### config.mk
export PLATFORM = asap7
export DESIGN_NAME = lsu_mem_ctrl
export DESIGN_NICKNAME = d
export VERILOG_FILES = /design/src/rtl/lsu_pkg.sv /design/src/rtl/lsu_align.sv /design/src/rtl/lsu_mem_ctrl.sv
export SDC_FILE = /design/constraint.sdc
export NUM_CORES = 1
export LEC_CHECK = 0
export BUFFER_PORTS_ARGS = -buffer_cell BUFx2_ASAP7_75t_R
export CAP_MARGIN = 0
export CORE_MARGIN = 1
export CORE_UTILIZATION = 50
export CORNER = BC
export DETAILED_ROUTE_END_ITERATION = 7
export PLACE_DENSITY = 0.8
export SETUP_SLACK_MARGIN = 50.0
export SYNTH_ARGS = -nofsm -noshare
export SYNTH_HDL_FRONTEND = slang
export SYNTH_SLANG_ARGS = --single-unit
### constraint.sdc
# times in ps, capacitances in fF
create_clock -name clk_i -period 300 [get_ports clk_i]
set_input_delay 15 -clock clk_i [delete_from_list [all_inputs] [get_ports clk_i]]
set_output_delay 15 -clock clk_i [all_outputs]
set_load 10 [all_outputs]
### src/rtl/lsu_pkg.sv
// Shared definitions for the load/store unit: RV32/RV64 opcode and funct3
// encodings, FSM state enum, access-size type and the funct3 legality check.
package lsu_pkg;

    localparam logic [6:0] OPC_LOAD  = 7'b0000011;
    localparam logic [6:0] OPC_STORE = 7'b0100011;

    // Load funct3
    localparam logic [2:0] F3_LB  = 3'b000;
    localparam logic [2:0] F3_LH  = 3'b001;
    localparam logic [2:0] F3_LW  = 3'b010;
    localparam logic [2:0] F3_LD  = 3'b011;
    localparam logic [2:0] F3_LBU = 3'b100;
    localparam logic [2:0] F3_LHU = 3'b101;
    localparam logic [2:0] F3_LWU = 3'b110;

    // Store funct3
    localparam logic [2:0] F3_SB  = 3'b000;
    localparam logic [2:0] F3_SH  = 3'b001;
    localparam logic [2:0] F3_SW  = 3'b010;
    localparam logic [2:0] F3_SD  = 3'b011;

    typedef enum logic [2:0] {
        ST_IDLE = 3'd0,
        ST_REQ  = 3'd1,
        ST_WAIT = 3'd2,
        ST_RESP = 3'd3,
        ST_ERR  = 3'd4
    } lsu_state_e;

    // funct3[1:0] directly encodes log2 of the access size for both loads and stores.
    typedef enum logic [1:0] {
        BYTE   = 2'd0,
        HALF   = 2'd1,
        WORD   = 2'd2,
        DOUBLE = 2'd3
    } mem_size_t;

    // 64-bit-only encodings (LD, LWU, SD) are rejected when wide is 0.
    function automatic logic f3_illegal(input logic is_load, input logic [2:0] f3,
                                        input logic wide);
        if (is_load)
            return (f3 == 3'b111) || (!wide && (f3 == F3_LD || f3 == F3_LWU));
        return f3[2] || (!wide && f3 == F3_SD);
    endfunction

endpackage

### src/rtl/lsu_align.sv
// Combinational address/lane logic for the load/store unit.
// Ports:
//   imm, funct3, op1, op2   - decoded immediate/funct3, base and store data
//   ea, off                 - effective address and byte offset within the lane
//   be, wdata, misalign     - byte enables, lane-shifted store data, alignment fault
//   ld_funct3, ld_off, rdata- registered load type/offset and raw memory data
//   ld_data                 - load value shifted down and sign/zero extended
module lsu_align
    import lsu_pkg::*;
#(
    parameter  int DATA_WIDTH = 32,
    parameter  int ADDR_WIDTH = 32,
    localparam int NB         = DATA_WIDTH / 8,
    localparam int OFFW       = $clog2(NB)
) (
    input  logic [11:0]           imm,
    input  logic [2:0]            funct3,
    input  logic [DATA_WIDTH-1:0] op1,
    input  logic [DATA_WIDTH-1:0] op2,
    output logic [ADDR_WIDTH-1:0] ea,
    output logic [OFFW-1:0]       off,
    output logic [NB-1:0]         be,
    output logic [DATA_WIDTH-1:0] wdata,
    output logic                  misalign,
    input  logic [2:0]            ld_funct3,
    input  logic [OFFW-1:0]       ld_off,
    input  logic [DATA_WIDTH-1:0] rdata,
    output logic [DATA_WIDTH-1:0] ld_data
);

    mem_size_t             size;
    int                    nbytes;
    logic [NB-1:0]         mask;
    logic [DATA_WIDTH-1:0] sh;

    assign ea   = ADDR_WIDTH'(op1) + ADDR_WIDTH'($signed(imm));
    assign off  = ea[OFFW-1:0];
    assign size = mem_size_t'(funct3[1:0]);

    always_comb begin
        nbytes   = 8;
        misalign = |ea[2:0];
        case (size)
            BYTE:    begin nbytes = 1; misalign = 1'b0;     end
            HALF:    begin nbytes = 2; misalign = ea[0];    end
            WORD:    begin nbytes = 4; misalign = |ea[1:0]; end
            default: begin nbytes = 8; misalign = |ea[2:0]; end
        endcase
    end

    // Naturally aligned access never crosses a lane, so a plain shift suffices.
    always_comb begin
        mask = '0;
        for (int i = 0; i < NB; i++)
            mask[i] = (i < nbytes);
    end

    assign be    = mask << off;
    assign wdata = op2 << {off, 3'b000};

    assign sh = rdata >> {ld_off, 3'b000};

    always_comb begin
        ld_data = sh;
        case (ld_funct3)
            F3_LB:   ld_data = DATA_WIDTH'($signed(sh[7:0]));
            F3_LH:   ld_data = DATA_WIDTH'($signed(sh[15:0]));
            F3_LW:   ld_data = DATA_WIDTH'($signed(sh[31:0]));
            F3_LBU:  ld_data = DATA_WIDTH'(sh[7:0]);
            F3_LHU:  ld_data = DATA_WIDTH'(sh[15:0]);
            F3_LWU:  ld_data = DATA_WIDTH'(sh[31:0]);
            default: ld_data = sh;
        endcase
    end

endmodule

### src/rtl/lsu_mem_ctrl.sv
// Multi-cycle load/store unit: decodes loads/stores, issues one memory
// request at a time with req/gnt/rvalid handshake and returns extended
// load data for writeback.
// Ports:
//   clk_i, rst_i                     - clock, synchronous active-high reset
//   valid_i, inst_i, op1_i, op2_i    - issue interface (sampled only in IDLE)
//   busy_o                           - pipeline stall, high outside IDLE
//   mem_req_o .. mem_wdata_o         - memory request fields, held while req is up
//   mem_gnt_i, mem_rvalid_i, mem_rdata_i - memory grant / response
//   done_o, reg_we_o, reg_wdata_o    - completion pulse and writeback
//   misalign_o, illegal_o            - one-cycle fault pulses
module lsu_mem_ctrl
    import lsu_pkg::*;
#(
    parameter int DATA_WIDTH = 32,
    parameter int ADDR_WIDTH = 32
) (
    input  logic                    clk_i,
    input  logic                    rst_i,
    input  logic                    valid_i,
    input  logic [31:0]             inst_i,
    input  logic [DATA_WIDTH-1:0]   op1_i,
    input  logic [DATA_WIDTH-1:0]   op2_i,
    output logic                    busy_o,
    output logic                    mem_req_o,
    output logic                    mem_we_o,
    output logic [ADDR_WIDTH-1:0]   mem_addr_o,
    output logic [DATA_WIDTH/8-1:0] mem_be_o,
    output logic [DATA_WIDTH-1:0]   mem_wdata_o,
    input  logic                    mem_gnt_i,
    input  logic                    mem_rvalid_i,
    input  logic [DATA_WIDTH-1:0]   mem_rdata_i,
    output logic                    done_o,
    output logic                    reg_we_o,
    output logic [DATA_WIDTH-1:0]   reg_wdata_o,
    output logic                    misalign_o,
    output logic                    illegal_o
);

    localparam int NB   = DATA_WIDTH / 8;
    localparam int OFFW = $clog2(NB);

    lsu_state_e            state;

    logic [6:0]            opcode;
    logic [2:0]            funct3;
    logic                  is_load;
    logic                  is_store;
    logic [11:0]           imm;
    logic                  bad_enc;
    logic                  unused_bits;

    logic [ADDR_WIDTH-1:0] ea;
    logic [OFFW-1:0]       off;
    logic [NB-1:0]         be;
    logic [DATA_WIDTH-1:0] wdata;
    logic                  misalign;
    logic [DATA_WIDTH-1:0] ld_data;

    logic [ADDR_WIDTH-1:0] addr_q;
    logic [NB-1:0]         be_q;
    logic [DATA_WIDTH-1:0] wdata_q;
    logic                  we_q;
    logic [2:0]            f3_q;
    logic [OFFW-1:0]       off_q;
    logic                  err_ill;
    logic [DATA_WIDTH-1:0] rwd_q;

    assign opcode   = inst_i[6:0];
    assign funct3   = inst_i[14:12];
    assign is_load  = (opcode == OPC_LOAD);
    assign is_store = (opcode == OPC_STORE);
    assign imm      = is_store ? {inst_i[31:25], inst_i[11:7]} : inst_i[31:20];
    assign bad_enc  = f3_illegal(is_load, funct3, DATA_WIDTH == 64);

    // rs1 field: the register value arrives on op1_i already.
    assign unused_bits = ^inst_i[19:15];

    lsu_align #(
        .DATA_WIDTH (DATA_WIDTH),
        .ADDR_WIDTH (ADDR_WIDTH)
    ) u_align (
        .imm       (imm),
        .funct3    (funct3),
        .op1       (op1_i),
        .op2       (op2_i),
        .ea        (ea),
        .off       (off),
        .be        (be),
        .wdata     (wdata),
        .misalign  (misalign),
        .ld_funct3 (f3_q),
        .ld_off    (off_q),
        .rdata     (mem_rdata_i),
        .ld_data   (ld_data)
    );

    always_ff @(posedge clk_i) begin
        if (rst_i) begin
            state   <= ST_IDLE;
            addr_q  <= '0;
            be_q    <= '0;
            wdata_q <= '0;
            we_q    <= 1'b0;
            f3_q    <= '0;
            off_q   <= '0;
            err_ill <= 1'b0;
            rwd_q   <= '0;
        end else begin
            case (state)
                ST_IDLE: begin
                    if (valid_i && (is_load || is_store)) begin
                        if (bad_enc || misalign) begin
                            // Illegal takes priority when both faults apply.
                            state   <= ST_ERR;
                            err_ill <= bad_enc;
                        end else begin
                            state   <= ST_REQ;
                            addr_q  <= {ea[ADDR_WIDTH-1:OFFW], {OFFW{1'b0}}};
                            be_q    <= be;
                            wdata_q <= wdata;
                            we_q    <= is_store;
                            f3_q    <= funct3;
                            off_q   <= off;
                        end
                    end
                end
                ST_REQ: begin
                    if (mem_gnt_i)
                        state <= ST_WAIT;
                end
                ST_WAIT: begin
                    if (mem_rvalid_i) begin
                        if (!we_q)
                            rwd_q <= ld_data;
                        state <= ST_RESP;
                    end
                end
                ST_RESP: state <= ST_IDLE;
                ST_ERR:  state <= ST_IDLE;
                default: state <= ST_IDLE;
            endcase
        end
    end

    assign busy_o      = (state != ST_IDLE);
    assign mem_req_o   = (state == ST_REQ);
    assign mem_we_o    = we_q;
    assign mem_addr_o  = addr_q;
    assign mem_be_o    = be_q;
    assign mem_wdata_o = wdata_q;
    assign done_o      = (state == ST_RESP);
    assign reg_we_o    = (state == ST_RESP) && !we_q;
    assign reg_wdata_o = rwd_q;
    assign misalign_o  = (state == ST_ERR) && !err_ill;
    assign illegal_o   = (state == ST_ERR) && err_ill;

endmodule

# Yosys cells after proc, flatten, opt, wreduce, memory -nomap -nowiden
# Index checks and enable logic that the tools add are counted.
[classes] addsub=1 n_lt_le_gt_ge=4 eq_ne=17 shift=3 mux=12 bitwise=2 n_reduce_logical=21
[op_table] operator="32-bit one-hot mux with 4 select lines" n=1
[op_table] operator="32-bit adder" n=1
[op_table] operator="32-bit by 5-bit << shifter with 32-bit output" n=1
[op_table] operator="32-bit by 5-bit >> shifter with 32-bit output" n=1
[op_table] operator="3-bit == test (second input constant)" n=5
[op_table] operator="3-bit two-way mux" n=4
[op_table] operator="4-bit one-hot mux with 3 select lines" n=1
[op_table] operator="3-bit AND reduction" n=4
[op_table] operator="3-bit by 2-bit == test with 1-bit output (second input constant)" n=3
[op_table] operator="3-bit one-hot mux with 3 select lines" n=1
[op_table] operator="1-bit by 4-bit less-than comparator with 1-bit output (first input constant)" n=2
[op_table] operator="2-bit by 4-bit less-than comparator with 1-bit output (first input constant)" n=2
[op_table] operator="7-bit by 2-bit == test with 1-bit output (second input constant)" n=1
[op_table] operator="7-bit by 6-bit == test with 1-bit output (second input constant)" n=1
[op_table] operator="3-bit by 1-bit == test with 1-bit output (second input constant)" n=2
[op_table] operator="3-bit zero test" n=2
[op_table] operator="1-bit logical OR" n=5
[op_table] operator="5-bit two-way mux" n=1
[op_table] operator="1-bit logical AND" n=4
[op_table] operator="2-bit != test (second input constant)" n=2
[op_table] operator="4-bit by 2-bit << shifter with 4-bit output" n=1
[op_table] operator="1-bit two-way mux" n=3
[op_table] operator="1-bit one-hot mux with 3 select lines" n=1
[op_table] operator="3-bit nonzero test" n=1
[op_table] operator="8 further kinds" n=10
[totals] regBits=108 inputBits=133 out_inout_bits=107 elab_cells=69

# Depth between registers and ports, before layout
# Gate-level depths: netlist of run 1.
[logic_depth] word_depth=9 depth_mapped=15 depth_no_buf=14

# Hierarchy
# From an unflattened synthesis of run 1, not the netlist that was laid out.
[unflattened] cells_unflattened=1043 hier_area_um2=118.885
[by_module_without_submodules] mod="lsu_mem_ctrl" instances=1 cells_each=524 area_each_um2=66.485 seq_area_each_um2=31.493
[by_module_without_submodules] mod="lsu_align" instances=1 cells_each=519 area_each_um2=52.401 seq_area_each_um2=0.000

# Least setup slack after synthesis of run 1
# Ideal clock, no wire load.
[synth_path] path_kind="input -> register" startpoint="input inst_i[6]" endpoint="register addr_q[24] (netlist: mem_addr_o[24])" arrival_ps=333.6 slack_ps=-42.6 stages=15 path_buffers=1 path_cell_list="OR2x2 > OR4x1 > BUFx6f > AO21x1 > AND2x2 > FAx1 > INVx1 > AND2x2 > OA221x2 > OA211x2 > OA211x2 > AO21x2 > AO32x2 > AND5x1 > OR3x1"
[synth_via] elab_chain_cells=8 word_cells_on_any_way=14
[synth_rtl] element="from (decl)" line="lsu_mem_ctrl.sv:21" rtl="input logic [31:0] inst_i,"
[synth_rtl] element="7-bit by 6-bit == test with 1-bit output" line="lsu_mem_ctrl.sv:72" rtl="assign is_store = (opcode == OPC_STORE);"
[synth_rtl] element="5-bit two-way mux" line="lsu_mem_ctrl.sv:73" rtl="assign imm = is_store ? {inst_i[31:25], inst_i[11:7]} : inst_i[31:20];"
[synth_rtl] element="32-bit adder" line="lsu_align.sv:36" rtl="assign ea = ADDR_WIDTH'(op1) + ADDR_WIDTH'($signed(imm));"
[synth_rtl] element="3-bit OR reduction / 2-bit OR reduction (equally long branches)"
[synth_rtl] element="1-bit one-hot mux with 3 select lines" line="lsu_align.sv:43" rtl="case (size)"
[synth_rtl] element="1-bit logical OR" line="lsu_mem_ctrl.sv:113" rtl="if (bad_enc || misalign) begin"
[synth_rtl] element="1-bit NOT (no line)"
[synth_rtl] element="3-bit AND reduction (no line)"
[synth_rtl] element="to (signal assigned)" line="lsu_mem_ctrl.sv:119" rtl="addr_q <= {ea[ADDR_WIDTH-1:OFFW], {OFFW{1'b0}}};"
[synth_rtl] element="to (decl)" line="lsu_mem_ctrl.sv:60" rtl="logic [ADDR_WIDTH-1:0] addr_q;"
# Several ways; a longest one is shown, not always the timed one.
# A chain may end at the register's enable or synchronous reset.

# Worst setup path in the final report of run 1
[layout_path] startpoint="input inst_i[3]" endpoint="register addr_q[20] (netlist: mem_addr_o[20])"
# Same word-level chain as after synthesis.

==> run summary, run 1 <==
## Power
* maximum vdd drop: 3520 uV
* Static Leak: 100 nW
* total power density per cell area: 8860 nW/um^2
* total power after layout: 0.00127 W

## Timing
* transition time at the pin with the least slew margin: 75.9 ps
* worst slew margin relative to its limit: 0.763
* Max Transition Viols Final: 0
* Fin. Hold Viols: 0
* final worst clock skew: 3.32 ps
* RSZ-0062 raised after global routing: true
* share of the cycle needed by the critical path after routing: 0.939
* timing-limited maximum frequency: 3550 MHz
* Final Worst Setup Slack: 18.4 ps
* worst hold slack after final layout: 2.73 ps
* shortest clock period the worst path allows after layout: 282 ps
* count of final setup violators: 0

## GRT
* GR Util All Layers: 0.116
* vias in the first global route: 9487
* largest net degree at the start of global routing: 66
* grt total ovfl: 0
* first-pass GRT wire length: 4580 um

## Cells and area
* number of fill cells in the layout: 1250
* fraction of layout instances using a drive strength above 1: 0.504
* Post-layout nets: 1431
* final design area excluding fillers: 144 sq um
* multi-input logic area: 74.3 sq um
* FF+latch area: 31.5 sq um
* Area Growth Syn to Fin: 21.7%
* final non-filler cell total: 1414
* most common cell after layout, fill and taps aside: BUFx2_ASAP7_75t_R
* most frequent cells in the layout: BUFx2_ASAP7_75t_R, INVx1_ASAP7_75t_R, AND2x2_ASAP7_75t_R, DFFHQNx1_ASAP7_75t_R, AO21x1_ASAP7_75t_R
* Antenna Cells: 0

## Floorplanning
* top-level I/O count: 240
* floorplan row count: 56
* Horiz. Die Dim: 17.4 um
* Total Die Area: 302 sq um
* die outline height: 17.4 um
* Floorplan Core Area: 232 sq um
* starting utilization of the core area: 0.509

## Worst setup path
* category of the most critical setup path: in2reg
* Critical Path Sink Type: register
* largest fanout on the critical path: 4
* required time worst endpoint: 349 ps
* reg2reg setup slack: 61 ps
* arrival time at the worst endpoint: 331 ps
* startpoint type of the worst setup path: input pin

## Logic synthesis
* top cell type by total area after synthesis: DFFHQNx1_ASAP7_75t_R
* Synthesis Warnings: 1
* average cell area after synthesis: 0.114 sq um
* cells after synthesis: 1036
* Yosys cell types: 39
* number of flip-flops and latches in the synthesized netlist: 108
* mapped cell area: 118 sq um
* top post-synthesis cells by area: DFFHQNx1_ASAP7_75t_R, AND2x2_ASAP7_75t_R, AO21x1_ASAP7_75t_R
* top-area cell type share of the netlist area: 0.267
* sequential share of the synthesized area: 0.267

## Detailed routing
* routed length per placed instance: 2.11 um
* total vias in the final route: 10300
* total wirelength of the detailed-routed design: 2980 um
* DRC violations left: 0
* routed vias/inst: 7.26
* number of search-and-repair iterations in the first detailed-routing pass: 4
* number of DRC violations after detailed-routing iteration 0: 355
* post-detailed-route count of antenna-violating nets: 0

## Clocking
* CTS Buf Count: 9
* number of buffers between clock root and the deepest sink: 2
* source-to-sink clock delay at the later pin of the worst-skew pair: 51 ps
* clock-pin slew reported for the worst setup and hold paths after clock tree synthesis: 26 ps
* CTS tree: built
* cell at the root of the clock tree: BUFx4_ASAP7_75t_R
* TritonCTS sink count: 108
* H-tree Lvls: 3

## Run status
* outcome: completed

## Flow run
* number of max-cap violations: 0

## Placed design
* total half-perimeter wirelength after legalization and detailed placement: 2370 um
* worst slack at placement: -44.8 ps
* placed instance count: 1360
* quantity of I/O buffers inserted on ports: 232
* routability congestion estimate from global placement: 0.610
* standard cell area after detailed placement: 138 sq um

## Min path
* Min-Delay Path Class: in2reg

## cell type report
| class | count | share of cell area |
|---|---|---|
| Multi-Input combinational cell | 697 | 0.517 |
| Sequential cell | 108 | 0.219 |
| Timing Repair Buffer | 324 | 0.176 |
| Inverter | 155 | 0.0474 |
| Tap cell | 112 | 0.0227 |
| Clock buffer | 12 | 0.0108 |
| Clock inverter | 4 | 0.00609 |
| Tie cell | 2 | 0.000609 |
## critical path, stage by stage
cell and delay, ps:
BUFx6f_ASAP7_75t_R 9, OR2x2_ASAP7_75t_R 16, OR4x1_ASAP7_75t_R 34, AO21x2_ASAP7_75t_R 22, AND2x4_ASAP7_75t_R 14, FAx1_ASAP7_75t_R 19
INVx1_ASAP7_75t_R 13, AND2x2_ASAP7_75t_R 17, OA221x2_ASAP7_75t_R 24, OA211x2_ASAP7_75t_R 24, OA211x2_ASAP7_75t_R 28, AO21x2_ASAP7_75t_R 23
AO32x2_ASAP7_75t_R 31, XNOR2x1_ASAP7_75t_R 16, OA211x2_ASAP7_75t_R 22
## where the power goes
group          switching (W)  internal, W  leakage, nW
logic               0.000175     0.000211         80.6
clock network       0.000201     0.000142         1.63
registers         0.00000128     0.000541         17.8
## synth_stat cells
master,count
AND2x2_ASAP7_75t_R,119
AND3x1_ASAP7_75t_R,41
AND4x1_ASAP7_75t_R,10
AND5x1_ASAP7_75t_R,9
AO211x2_ASAP7_75t_R,3
AO21x1_ASAP7_75t_R,92
AO21x2_ASAP7_75t_R,1
AO221x1_ASAP7_75t_R,36
AO22x1_ASAP7_75t_R,18
AO31x2_ASAP7_75t_R,1
AO32x1_ASAP7_75t_R,12
AO32x2_ASAP7_75t_R,1
AOI21x1_ASAP7_75t_R,11
AOI221x1_ASAP7_75t_R,2
BUFx2_ASAP7_75t_R,72
BUFx3_ASAP7_75t_R,2
BUFx6f_ASAP7_75t_R,1
DFFHQNx1_ASAP7_75t_R,108
FAx1_ASAP7_75t_R,1
INVx1_ASAP7_75t_R,155
MAJx2_ASAP7_75t_R,7
NAND2x1_ASAP7_75t_R,71
NAND2x2_ASAP7_75t_R,2
NOR2x1_ASAP7_75t_R,23
NOR3x1_ASAP7_75t_R,5
OA211x2_ASAP7_75t_R,55
OA21x2_ASAP7_75t_R,45
OA221x2_ASAP7_75t_R,1
OA222x2_ASAP7_75t_R,1
OA31x2_ASAP7_75t_R,3
OAI21x1_ASAP7_75t_R,3
OR2x2_ASAP7_75t_R,19
OR3x1_ASAP7_75t_R,28
OR4x1_ASAP7_75t_R,14
OR5x1_ASAP7_75t_R,7
TIELOx1_ASAP7_75t_R,1
XNOR2x1_ASAP7_75t_R,2
XNOR2x2_ASAP7_75t_R,36
XOR2x2_ASAP7_75t_R,18
## registers in the layout, indices dropped and copies added, names as in the netlist
signal and count:
off_q 2, state 3, mem_we_o 1, mem_be_o 4
reg_wdata_o 32, err_ill 1, mem_wdata_o 32, mem_addr_o 30
f3_q 3
## cell families (layout without fill, tap and decap cells)
logic type               after synthesis  in the layout  share of synthesized area
flip-flops                           108            108                      0.267
other                                  1              2                   0.000370
AND/OR/NAND/NOR                      348            348                      0.269
AO/OA/AOI/OAI                        285            285                      0.274
adder cells (fa/ha/maj)                8              8                    0.00951
XOR/XNOR                              56             56                     0.0763
buffers and inverters                230            495                      0.105
## layer usage
layer	part of all wire	vias to the layer above	track usage	wire length (um)
M1	-	4044	-	-
M2	0.36	5343	0.261	1070
M3	0.48	731	0.233	1420
M4	0.12	142	0.0357	359
M5	0.043	0	0.0337	127
M6	0	0	0	0
M7	0	-	0	0
## metrics by stage
stage           util  TNS, ps
2_1_floorplan      -     -435
3_3_place_gp   0.596     -297
3_5_place_dp   0.596     -344
4_1_cts        0.618        0
5_1_grt        0.620        0
6_report       0.620        0
## repair_timing
| action | in CTS | in global routing |
|---|---|---|
| hold buffers | 33 | 0 |
| gates resized for setup | 8 | 5 |
| setup buffers | 3 | 2 |
| endpoints found under the hold margin | 25 | 0 |
| gates cloned | 0 | 0 |
| endpoints found under the setup margin | 11 | 14 |
| pin swaps | 13 | 13 |
## path summary, 6_finish.rpt
path,start,end,depth (start not counted)
worst max-delay path,inst_i[3],mem_addr_o[20],15
worst min register to register,mem_addr_o[8],mem_addr_o[8],2
worst min-delay path,op2_i[3],mem_wdata_o[3],4
worst max register to register,off_q[0],reg_wdata_o[29],8
No activity file was read; power rests on OpenSTA's default activity.
==> inputs of run 2 (changes only) <==
==> constraint.sdc (replaced) <==
# times in ps, capacitances in fF
create_clock -name clk_i -period 230 [get_ports clk_i]
set_input_delay 11.5 -clock clk_i [delete_from_list [all_inputs] [get_ports clk_i]]
set_output_delay 11.5 -clock clk_i [all_outputs]
set_load 10 [all_outputs]
==> run 2 against run 1 <==
The flow now finishes with violations (setup timing). Clock-buffer cell count decreased by 3. Sequential share of layout area shrank 1.7 points. Critical path depth unchanged. Clock power rose by 15%. Critical path type unchanged. Largest cell class unchanged.
==> run summary, run 2 (same netlist as run 1, synthesis figures left out) <==
## Clocking
* clock-pin slew reported for the worst setup and hold paths after clock tree synthesis: 25 ps, was 26 ps
* cell at the root of the clock tree: BUFx4_ASAP7_75t_R, unchanged
* CTS Buf Count: 9, unchanged
* source-to-sink clock delay at the later pin of the worst-skew pair: 51 ps, about the same
* TritonCTS sink count: 108, unchanged
* H-tree Lvls: 3, unchanged
* number of buffers between clock root and the deepest sink: 2, unchanged
* CTS tree: built, unchanged

## Timing
* Final Worst Setup Slack: -42.5 ps, was 18.4 ps
* transition time at the pin with the least slew margin: 86.0 ps, was 75.9 ps
* share of the cycle needed by the critical path after routing: 1.18
* worst slew margin relative to its limit: 0.731, was 0.763
* Fin. Hold Viols: 0, unchanged
* count of final setup violators: 37, was 0
* final worst clock skew: 3.54 ps, was 3.32 ps
* RSZ-0062 raised after global routing: true, unchanged
* worst hold slack after final layout: 1.93 ps, was 2.73 ps
* Max Transition Viols Final: 0, unchanged
* timing-limited maximum frequency: 3670 MHz
* shortest clock period the worst path allows after layout: 272 ps

## GRT
* grt total ovfl: 0, unchanged
* GR Util All Layers: 0.122, was 0.116
* largest net degree at the start of global routing: 49, was 66
* vias in the first global route: 9996, was 9487
* first-pass GRT wire length: 4820 um, was 4580 um

## Worst setup path
* startpoint type of the worst setup path: input pin, unchanged
* slowest stage cell on the critical path: AO32x2_ASAP7_75t_R, was OR4x1_ASAP7_75t_R
* Critical Path Sink Type: register, unchanged
* largest fanout on the critical path: 4, unchanged
* R2R cell count: 8, unchanged
* end of the worst register-to-register path: mem_addr_o[24], was reg_wdata_o[29]
* category of the most critical setup path: in2reg, unchanged
* reg2reg setup slack: 23 ps, was 61 ps
* CP cell instances: BUFx6f > OR2x2 > OR4x1 > AO21x2 > AND2x4 > FAx1 > INVx1 > AND2x2 > OA221x2 > OA211x2 > OA211x2 > AO21x2 > AO32x2 > XNOR2x1 > OA211x2, unchanged
* largest stage delay on the critical path: 31 ps, was 34 ps
* required time worst endpoint: 280 ps, was 349 ps
* origin of the critical flop-to-flop path: state[0], was off_q[0]
* cell seen most often among critical-path stages: OA211x2_ASAP7_75t_R, unchanged
* arrival time at the worst endpoint: 323 ps, was 331 ps

## Cells and area
* Area Growth Syn to Fin: 31.7%, was 21.7%
* final non-filler cell total: 1498, was 1414
* fraction of layout instances using a drive strength above 1: 0.562, was 0.504
* most frequent cells in the layout: BUFx2_ASAP7_75t_R, INVx1_ASAP7_75t_R, AND2x2_ASAP7_75t_R, DFFHQNx1_ASAP7_75t_R, BUFx3_ASAP7_75t_R, was BUFx2_ASAP7_75t_R, INVx1_ASAP7_75t_R, AND2x2_ASAP7_75t_R, DFFHQNx1_ASAP7_75t_R, AO21x1_ASAP7_75t_R
* most common cell after layout, fill and taps aside: BUFx2_ASAP7_75t_R, unchanged
* Post-layout nets: 1516, was 1431
* number of fill cells in the layout: 1168, was 1250
* Antenna Cells: 0, unchanged

## Detailed routing
* number of DRC violations after detailed-routing iteration 0: 291, was 355
* post-detailed-route count of antenna-violating nets: 0, unchanged
* total wirelength of the detailed-routed design: 3220 um, was 2980 um
* number of search-and-repair iterations in the first detailed-routing pass: 4, unchanged
* routed length per placed instance: 2.15 um, was 2.11 um
* DRC violations left: 0, unchanged
* total vias in the final route: 10900, was 10300
* M4 routed wirelength: 421 um, was 359 um
* routed length on M2: 1100 um, was 1070 um
* total M3 wirelength after detailed routing: 1560 um, was 1420 um
* routed vias/inst: 7.27, was 7.26

## Floorplanning
* Horiz. Die Dim: 17.4 um, unchanged
* die outline height: 17.4 um, unchanged
* Floorplan Core Area: 232 sq um, unchanged
* Total Die Area: 302 sq um, unchanged
* top-level I/O count: 240, unchanged
* floorplan row count: 56, unchanged
* starting utilization of the core area: 0.509, unchanged

## Run status
* outcome: complete, but fails checks, was completed
* failing checks: setup timing

## Placed design
* quantity of I/O buffers inserted on ports: 232, unchanged
* total half-perimeter wirelength after legalization and detailed placement: 2400 um, was 2370 um
* placed instance count: 1402, was 1360
* routability congestion estimate from global placement: 0.592, was 0.610

## Power
* total power after layout: 0.00165 W, was 0.00127 W
* maximum vdd drop: 4200 uV, was 3520 uV
* total power density per cell area: 10600 nW/um^2, was 8860 nW/um^2
* Static Leak: 117 nW, was 100 nW

## Min path
* Min-Delay Startpoint: mem_rdata_i[27], was op2_i[3]
* end point of the worst hold path: reg_wdata_o[27], was mem_wdata_o[3]
* Min-Delay Path Class: in2reg, unchanged
* number of cells on the worst hold path: 5, was 4

## Flow run
* number of max-cap violations: 0, unchanged

## run 2: changes by cell type in the layout (fill, tap and decap cells not counted), sizes merged
cell	before	now
BUF	336	417
INV	157	158
CKINVDC	2	3
AND2	119	120
## run 2: what timing repair did
action,in CTS,in global routing
endpoints found under the setup margin,112,112
cloned,7,3
gates resized for setup,97,40
hold endpoints to repair,28,0
pin swaps,73,39
setup buffers,23,11
hold buffers,37,0
## run 2: per-layer routing
layer	share of wire	up-vias	global-route usage
M4	0.13	135	0.0370
M3	0.48	840	0.245
M2	0.34	5692	0.275
M5	0.042	2	0.0376
M6	0.0012	0	0
M7	0	-	0
M1	-	4215	-
## run 2: layout make-up
class | instances | area, sq um | share of cell area
multi-input combinational | 698 | 76.1 | 0.489
timing repair buffer | 408 | 35.4 | 0.227
sequential | 108 | 31.5 | 0.203
inverter | 155 | 6.97 | 0.0448
tap | 112 | 3.27 | 0.0210
clock inverter | 6 | 1.31 | 0.00844
clock buffer | 9 | 0.919 | 0.00590
tie | 2 | 0.0875 | 0.000562
## run 2: worst max-delay path by stage
| stage | startpoint | to | slack, ps |
|---|---|---|---|
| global placement | inst_i[6] | mem_addr_o[24] | -102 |
| floorplan | inst_i[6] | mem_addr_o[24] | -102 |
| finish | inst_i[6] | mem_addr_o[20] | -42 |
| global route | inst_i[6] | mem_addr_o[20] | -44 |
| CTS | inst_i[3] | mem_addr_o[20] | -41 |
| detailed placement | inst_i[6] | mem_addr_o[24] | -106 |
## run 2: metrics by stage
step	setup slack, ps	TNS (ps)	util	area (sq um)
floorplan	-102	-4312	-	119
global placement	-102	-4525	0.612	142
detailed placement	-106	-4784	0.612	142
CTS	-40.9	-380	0.658	153
global route	-44.5	-771	0.671	156
finish	-42.5	-660	0.671	156
## run 2: power breakdown
group | switching [W] | internal (W) | leakage [nW] | total, W
sequential | 0.00000151 | 0.000706 | 17.9 | 0.000708
combinational | 0.000244 | 0.000308 | 97.4 | 0.000552
clock | 0.000274 | 0.000121 | 1.25 | 0.000394
## run 2: critical path, delay by kind of cell
family / cells / cell delay (ps)
compound gates: 7 / 173
xor+xnor: 1 / 17
fa+ha+maj: 1 / 19
buf+inv: 2 / 23
simple gates: 4 / 77
==> inputs of run 3 (changes only) <==
--- a/config.mk
+++ b/config.mk
@@ -16,3 +16,4 @@
 export SYNTH_ARGS = -nofsm -noshare
 export SYNTH_HDL_FRONTEND = slang
 export SYNTH_SLANG_ARGS = --single-unit
+export TNS_END_PERCENT = 1
==> run 3 against run 2 <==
The flow still finishes with violations (setup timing). Critical path depth did not move. Maximum frequency shrank 0.89%. Via count down 4.1%. Clock power increased by 15%. Sequential share of layout area increased by 0.75 points. Sequential cell count stayed put. Sequential power about the same. Combinational power shrank 4.0%. Non-clock buffer count shrank 34. Total power grew 2.1%. Core utilization is 2.4 points lower. Routed wire length down 6.1%.
==> run summary, run 3 (same netlist as run 1, synthesis figures left out) <==
## Clocking
* clock-pin slew reported for the worst setup and hold paths after clock tree synthesis: 24 ps, was 25 ps
* number of buffers between clock root and the deepest sink: 2, unchanged
* H-tree Lvls: 3, unchanged
* TritonCTS sink count: 108, unchanged
* CTS tree: built, unchanged
* CTS Buf Count: 9, unchanged
* source-to-sink clock delay at the later pin of the worst-skew pair: 53 ps, was 51 ps
* cell at the root of the clock tree: BUFx4_ASAP7_75t_R, unchanged

## Timing
* final setup TNS: -982 ps, was -660 ps
* transition time at the pin with the least slew margin: 74.8 ps, was 86.0 ps
* timing-limited maximum frequency: 3640 MHz, was 3670 MHz
* share of the cycle needed by the critical path after routing: 1.20, was 1.18
* count of final setup violators: 69, was 37
* Final Worst Setup Slack: -44.9 ps, was -42.5 ps
* Max Transition Viols Final: 0, unchanged
* shortest clock period the worst path allows after layout: 275 ps, was 272 ps
* RSZ-0062 raised after global routing: true, unchanged
* final worst clock skew: 5.55 ps, was 3.54 ps
* worst slew margin relative to its limit: 0.766, was 0.731
* Fin. Hold Viols: 0, unchanged

## Cells and area
* most frequent cells in the layout: BUFx2_ASAP7_75t_R, INVx1_ASAP7_75t_R, AND2x2_ASAP7_75t_R, DFFHQNx1_ASAP7_75t_R, was BUFx2_ASAP7_75t_R, INVx1_ASAP7_75t_R, AND2x2_ASAP7_75t_R, DFFHQNx1_ASAP7_75t_R, BUFx3_ASAP7_75t_R
* final design area excluding fillers: 150 sq um, was 156 sq um
* fraction of layout instances using a drive strength above 1: 0.536, was 0.562
* Post-layout nets: 1481, was 1516
* final core area utilization: 0.647, was 0.671
* number of fill cells in the layout: 1220, was 1168
* Area Growth Syn to Fin: 27.0%, was 31.7%
* Antenna Cells: 0, unchanged
* most common cell after layout, fill and taps aside: BUFx2_ASAP7_75t_R, unchanged

## Floorplanning
* floorplan row count: 56, unchanged
* starting utilization of the core area: 0.509, unchanged
* Floorplan Core Area: 232 sq um, unchanged
* top-level I/O count: 240, unchanged
* Horiz. Die Dim: 17.4 um, unchanged
* Total Die Area: 302 sq um, unchanged
* die outline height: 17.4 um, unchanged

## GRT
* grt total ovfl: 0, unchanged
* GR Util All Layers: 0.118, was 0.122
* largest net degree at the start of global routing: 47, was 49
* vias in the first global route: 9586, was 9996
* first-pass GRT wire length: 4700 um, was 4820 um

## Worst setup path
* arrival time at the worst endpoint: 325 ps, was 323 ps
* worst path bufs/invs: 3, was 2
* reg2reg setup slack: 21 ps, was 23 ps
* CP cell instances: BUFx6f > OR2x2 > OR4x1 > BUFx3 > AO21x2 > FAx1 > INVx1 > AND2x2 > OA221x2 > OA211x2 > OA211x2 > AO21x2 > AO32x2 > XNOR2x1 > OA211x2, was BUFx6f > OR2x2 > OR4x1 > AO21x2 > AND2x4 > FAx1 > INVx1 > AND2x2 > OA221x2 > OA211x2 > OA211x2 > AO21x2 > AO32x2 > XNOR2x1 > OA211x2
* Critical Path Sink Type: register, unchanged
* Crit path max-delay family: compound AO/OA/AOI/OAI gates, unchanged
* required time worst endpoint: 280 ps, about the same
* cell seen most often among critical-path stages: OA211x2_ASAP7_75t_R, unchanged
* R2R cell count: 8, unchanged
* category of the most critical setup path: in2reg, unchanged
* startpoint type of the worst setup path: input pin, unchanged
* largest fanout on the critical path: 4, unchanged
* Critical Path Start: inst_i[4], was inst_i[6]
* worst setup path endpoint: mem_addr_o[20], unchanged
* end of the worst register-to-register path: mem_addr_o[24], unchanged
* slowest stage cell on the critical path: AO32x2_ASAP7_75t_R, unchanged
* largest stage delay on the critical path: 31 ps, about the same
* origin of the critical flop-to-flop path: state[1], was state[0]
* critical path depth: 15, unchanged

## Power
* maximum vdd drop: 4440 uV, was 4200 uV
* net switching power: 0.000504 W, was 0.000519 W
* Comb pwr share: 0.314, was 0.334
* Sw Share: 0.298, was 0.313
* total power density per cell area: 11300 nW/um^2, was 10600 nW/um^2
* Reg power frac: 0.419, was 0.428
* relative contribution of the clock network to total power: 0.267, was 0.238
* design internal power: 0.00119 W, was 0.00114 W
* Static Leak: 107 nW, was 117 nW

## Detailed routing
* routed length per placed instance: 2.07 um, was 2.15 um
* number of DRC violations after detailed-routing iteration 0: 273, was 291
* total wirelength of the detailed-routed design: 3030 um, was 3220 um
* post-detailed-route count of antenna-violating nets: 0, unchanged
* DRC violations left: 0, unchanged
* routed vias/inst: 7.13, was 7.27
* number of search-and-repair iterations in the first detailed-routing pass: 4, unchanged
* total vias in the final route: 10400, was 10900

## Placed design
* routability congestion estimate from global placement: 0.590, was 0.592
* quantity of I/O buffers inserted on ports: 232, unchanged
* total half-perimeter wirelength after legalization and detailed placement: 2350 um, was 2400 um
* standard cell area after detailed placement: 142 sq um, about the same

## Run status
* failing checks: setup timing, unchanged
* outcome: complete, but fails checks, unchanged

## Min path
* Min-Delay Startpoint: mem_rvalid_i, was mem_rdata_i[27]
* Min-Delay Path Class: in2reg, unchanged

## Flow run
* number of max-cap violations: 0, unchanged

-- run 3: cell types whose count changed in the layout (fill, tap and decap cells not counted), sizes merged --
| cell | previous run | this run |
|---|---|---|
| BUF | 417 | 386 |
| CKINVDC | 3 | 2 |
| AND2 | 120 | 119 |
| INV | 158 | 157 |
-- run 3: repair_timing --
| item | CTS | global route |
|---|---|---|
| hold buffers | 36 | 1 |
| gates resized for setup | 47 | 23 |
| hold endpoints to repair | 22 | 1 |
| setup buffers | 3 | 1 |
| setup endpoints to repair | 112 | 112 |
| pin swaps | 62 | 61 |
-- run 3: worst min-delay path by stage --
| stage | cells past startpoint | slack [ps] | endpoint |
|---|---|---|---|
| after CTS | 5 | 0.1 | reg_wdata_o[26] |
| final | 4 | 2 | state[0] |
| after detailed placement | 2 | 39 | f3_q[0] |
| after global placement | 2 | 38 | f3_q[0] |
| after floorplan | 1 | 23 | f3_q[0] |
| after global routing | 5 | 0.3 | reg_wdata_o[30] |
-- run 3: worst reg2reg max path: cells and delay by family (launching register included) --
| kind | cells | stage delay [ps] |
|---|---|---|
| AOI/OAI and AO/OA | 2 | 39 |
| buffers and inverters | 1 | 19 |
| DFF | 1 | 48 |
| and+or+nand+nor | 5 | 99 |
-- run 3: final cells by class --
type                       count  area [sq um]  area share
clock inverter                 4         0.846     0.00564
sequential                   108          31.5       0.210
tie                            2        0.0875    0.000583
inverter                     155          6.93      0.0462
timing repair buffer         374          30.7       0.205
tap                          112          3.27      0.0218
clock buffer                  12          1.55      0.0103
multi-input combinational    697          75.1       0.501
-- run 3: power groups by stage --
stage | Combinational (W) | Sequential, W | Clock (W)
2_1_floorplan | 0.000368 | 0.000737 | 0
3_3_place_gp | 0.000501 | 0.000737 | 0
3_5_place_dp | 0.000504 | 0.000737 | 0
4_1_cts | 0.000525 | 0.000707 | 0.000450
5_1_grt | 0.000548 | 0.000708 | 0.000471
6_report | 0.000530 | 0.000708 | 0.000452
-- run 3: layer usage --
layer / global-route usage / vias to the layer above / wire length, um
M1: - / 4144 / -
M2: 0.264 / 5420 / 1080
M3: 0.244 / 719 / 1490
M4: 0.0272 / 157 / 298
M5: 0.0384 / 0 / 150
M6: 0 / 0 / 0
M7: 0 / - / 0
-- run 3: through the flow --
stage	instances	power, W	setup slack [ps]	hold slack [ps]
2_1_floorplan	1037	0.00111	-104	22.6
3_3_place_gp	1407	0.00124	-110	38.5
3_5_place_dp	1407	0.00124	-112	38.7
4_1_cts	1462	0.00168	-42.6	0.105
5_1_grt	1464	0.00173	-47.8	0.297
6_report	1464	0.00169	-44.9	1.56
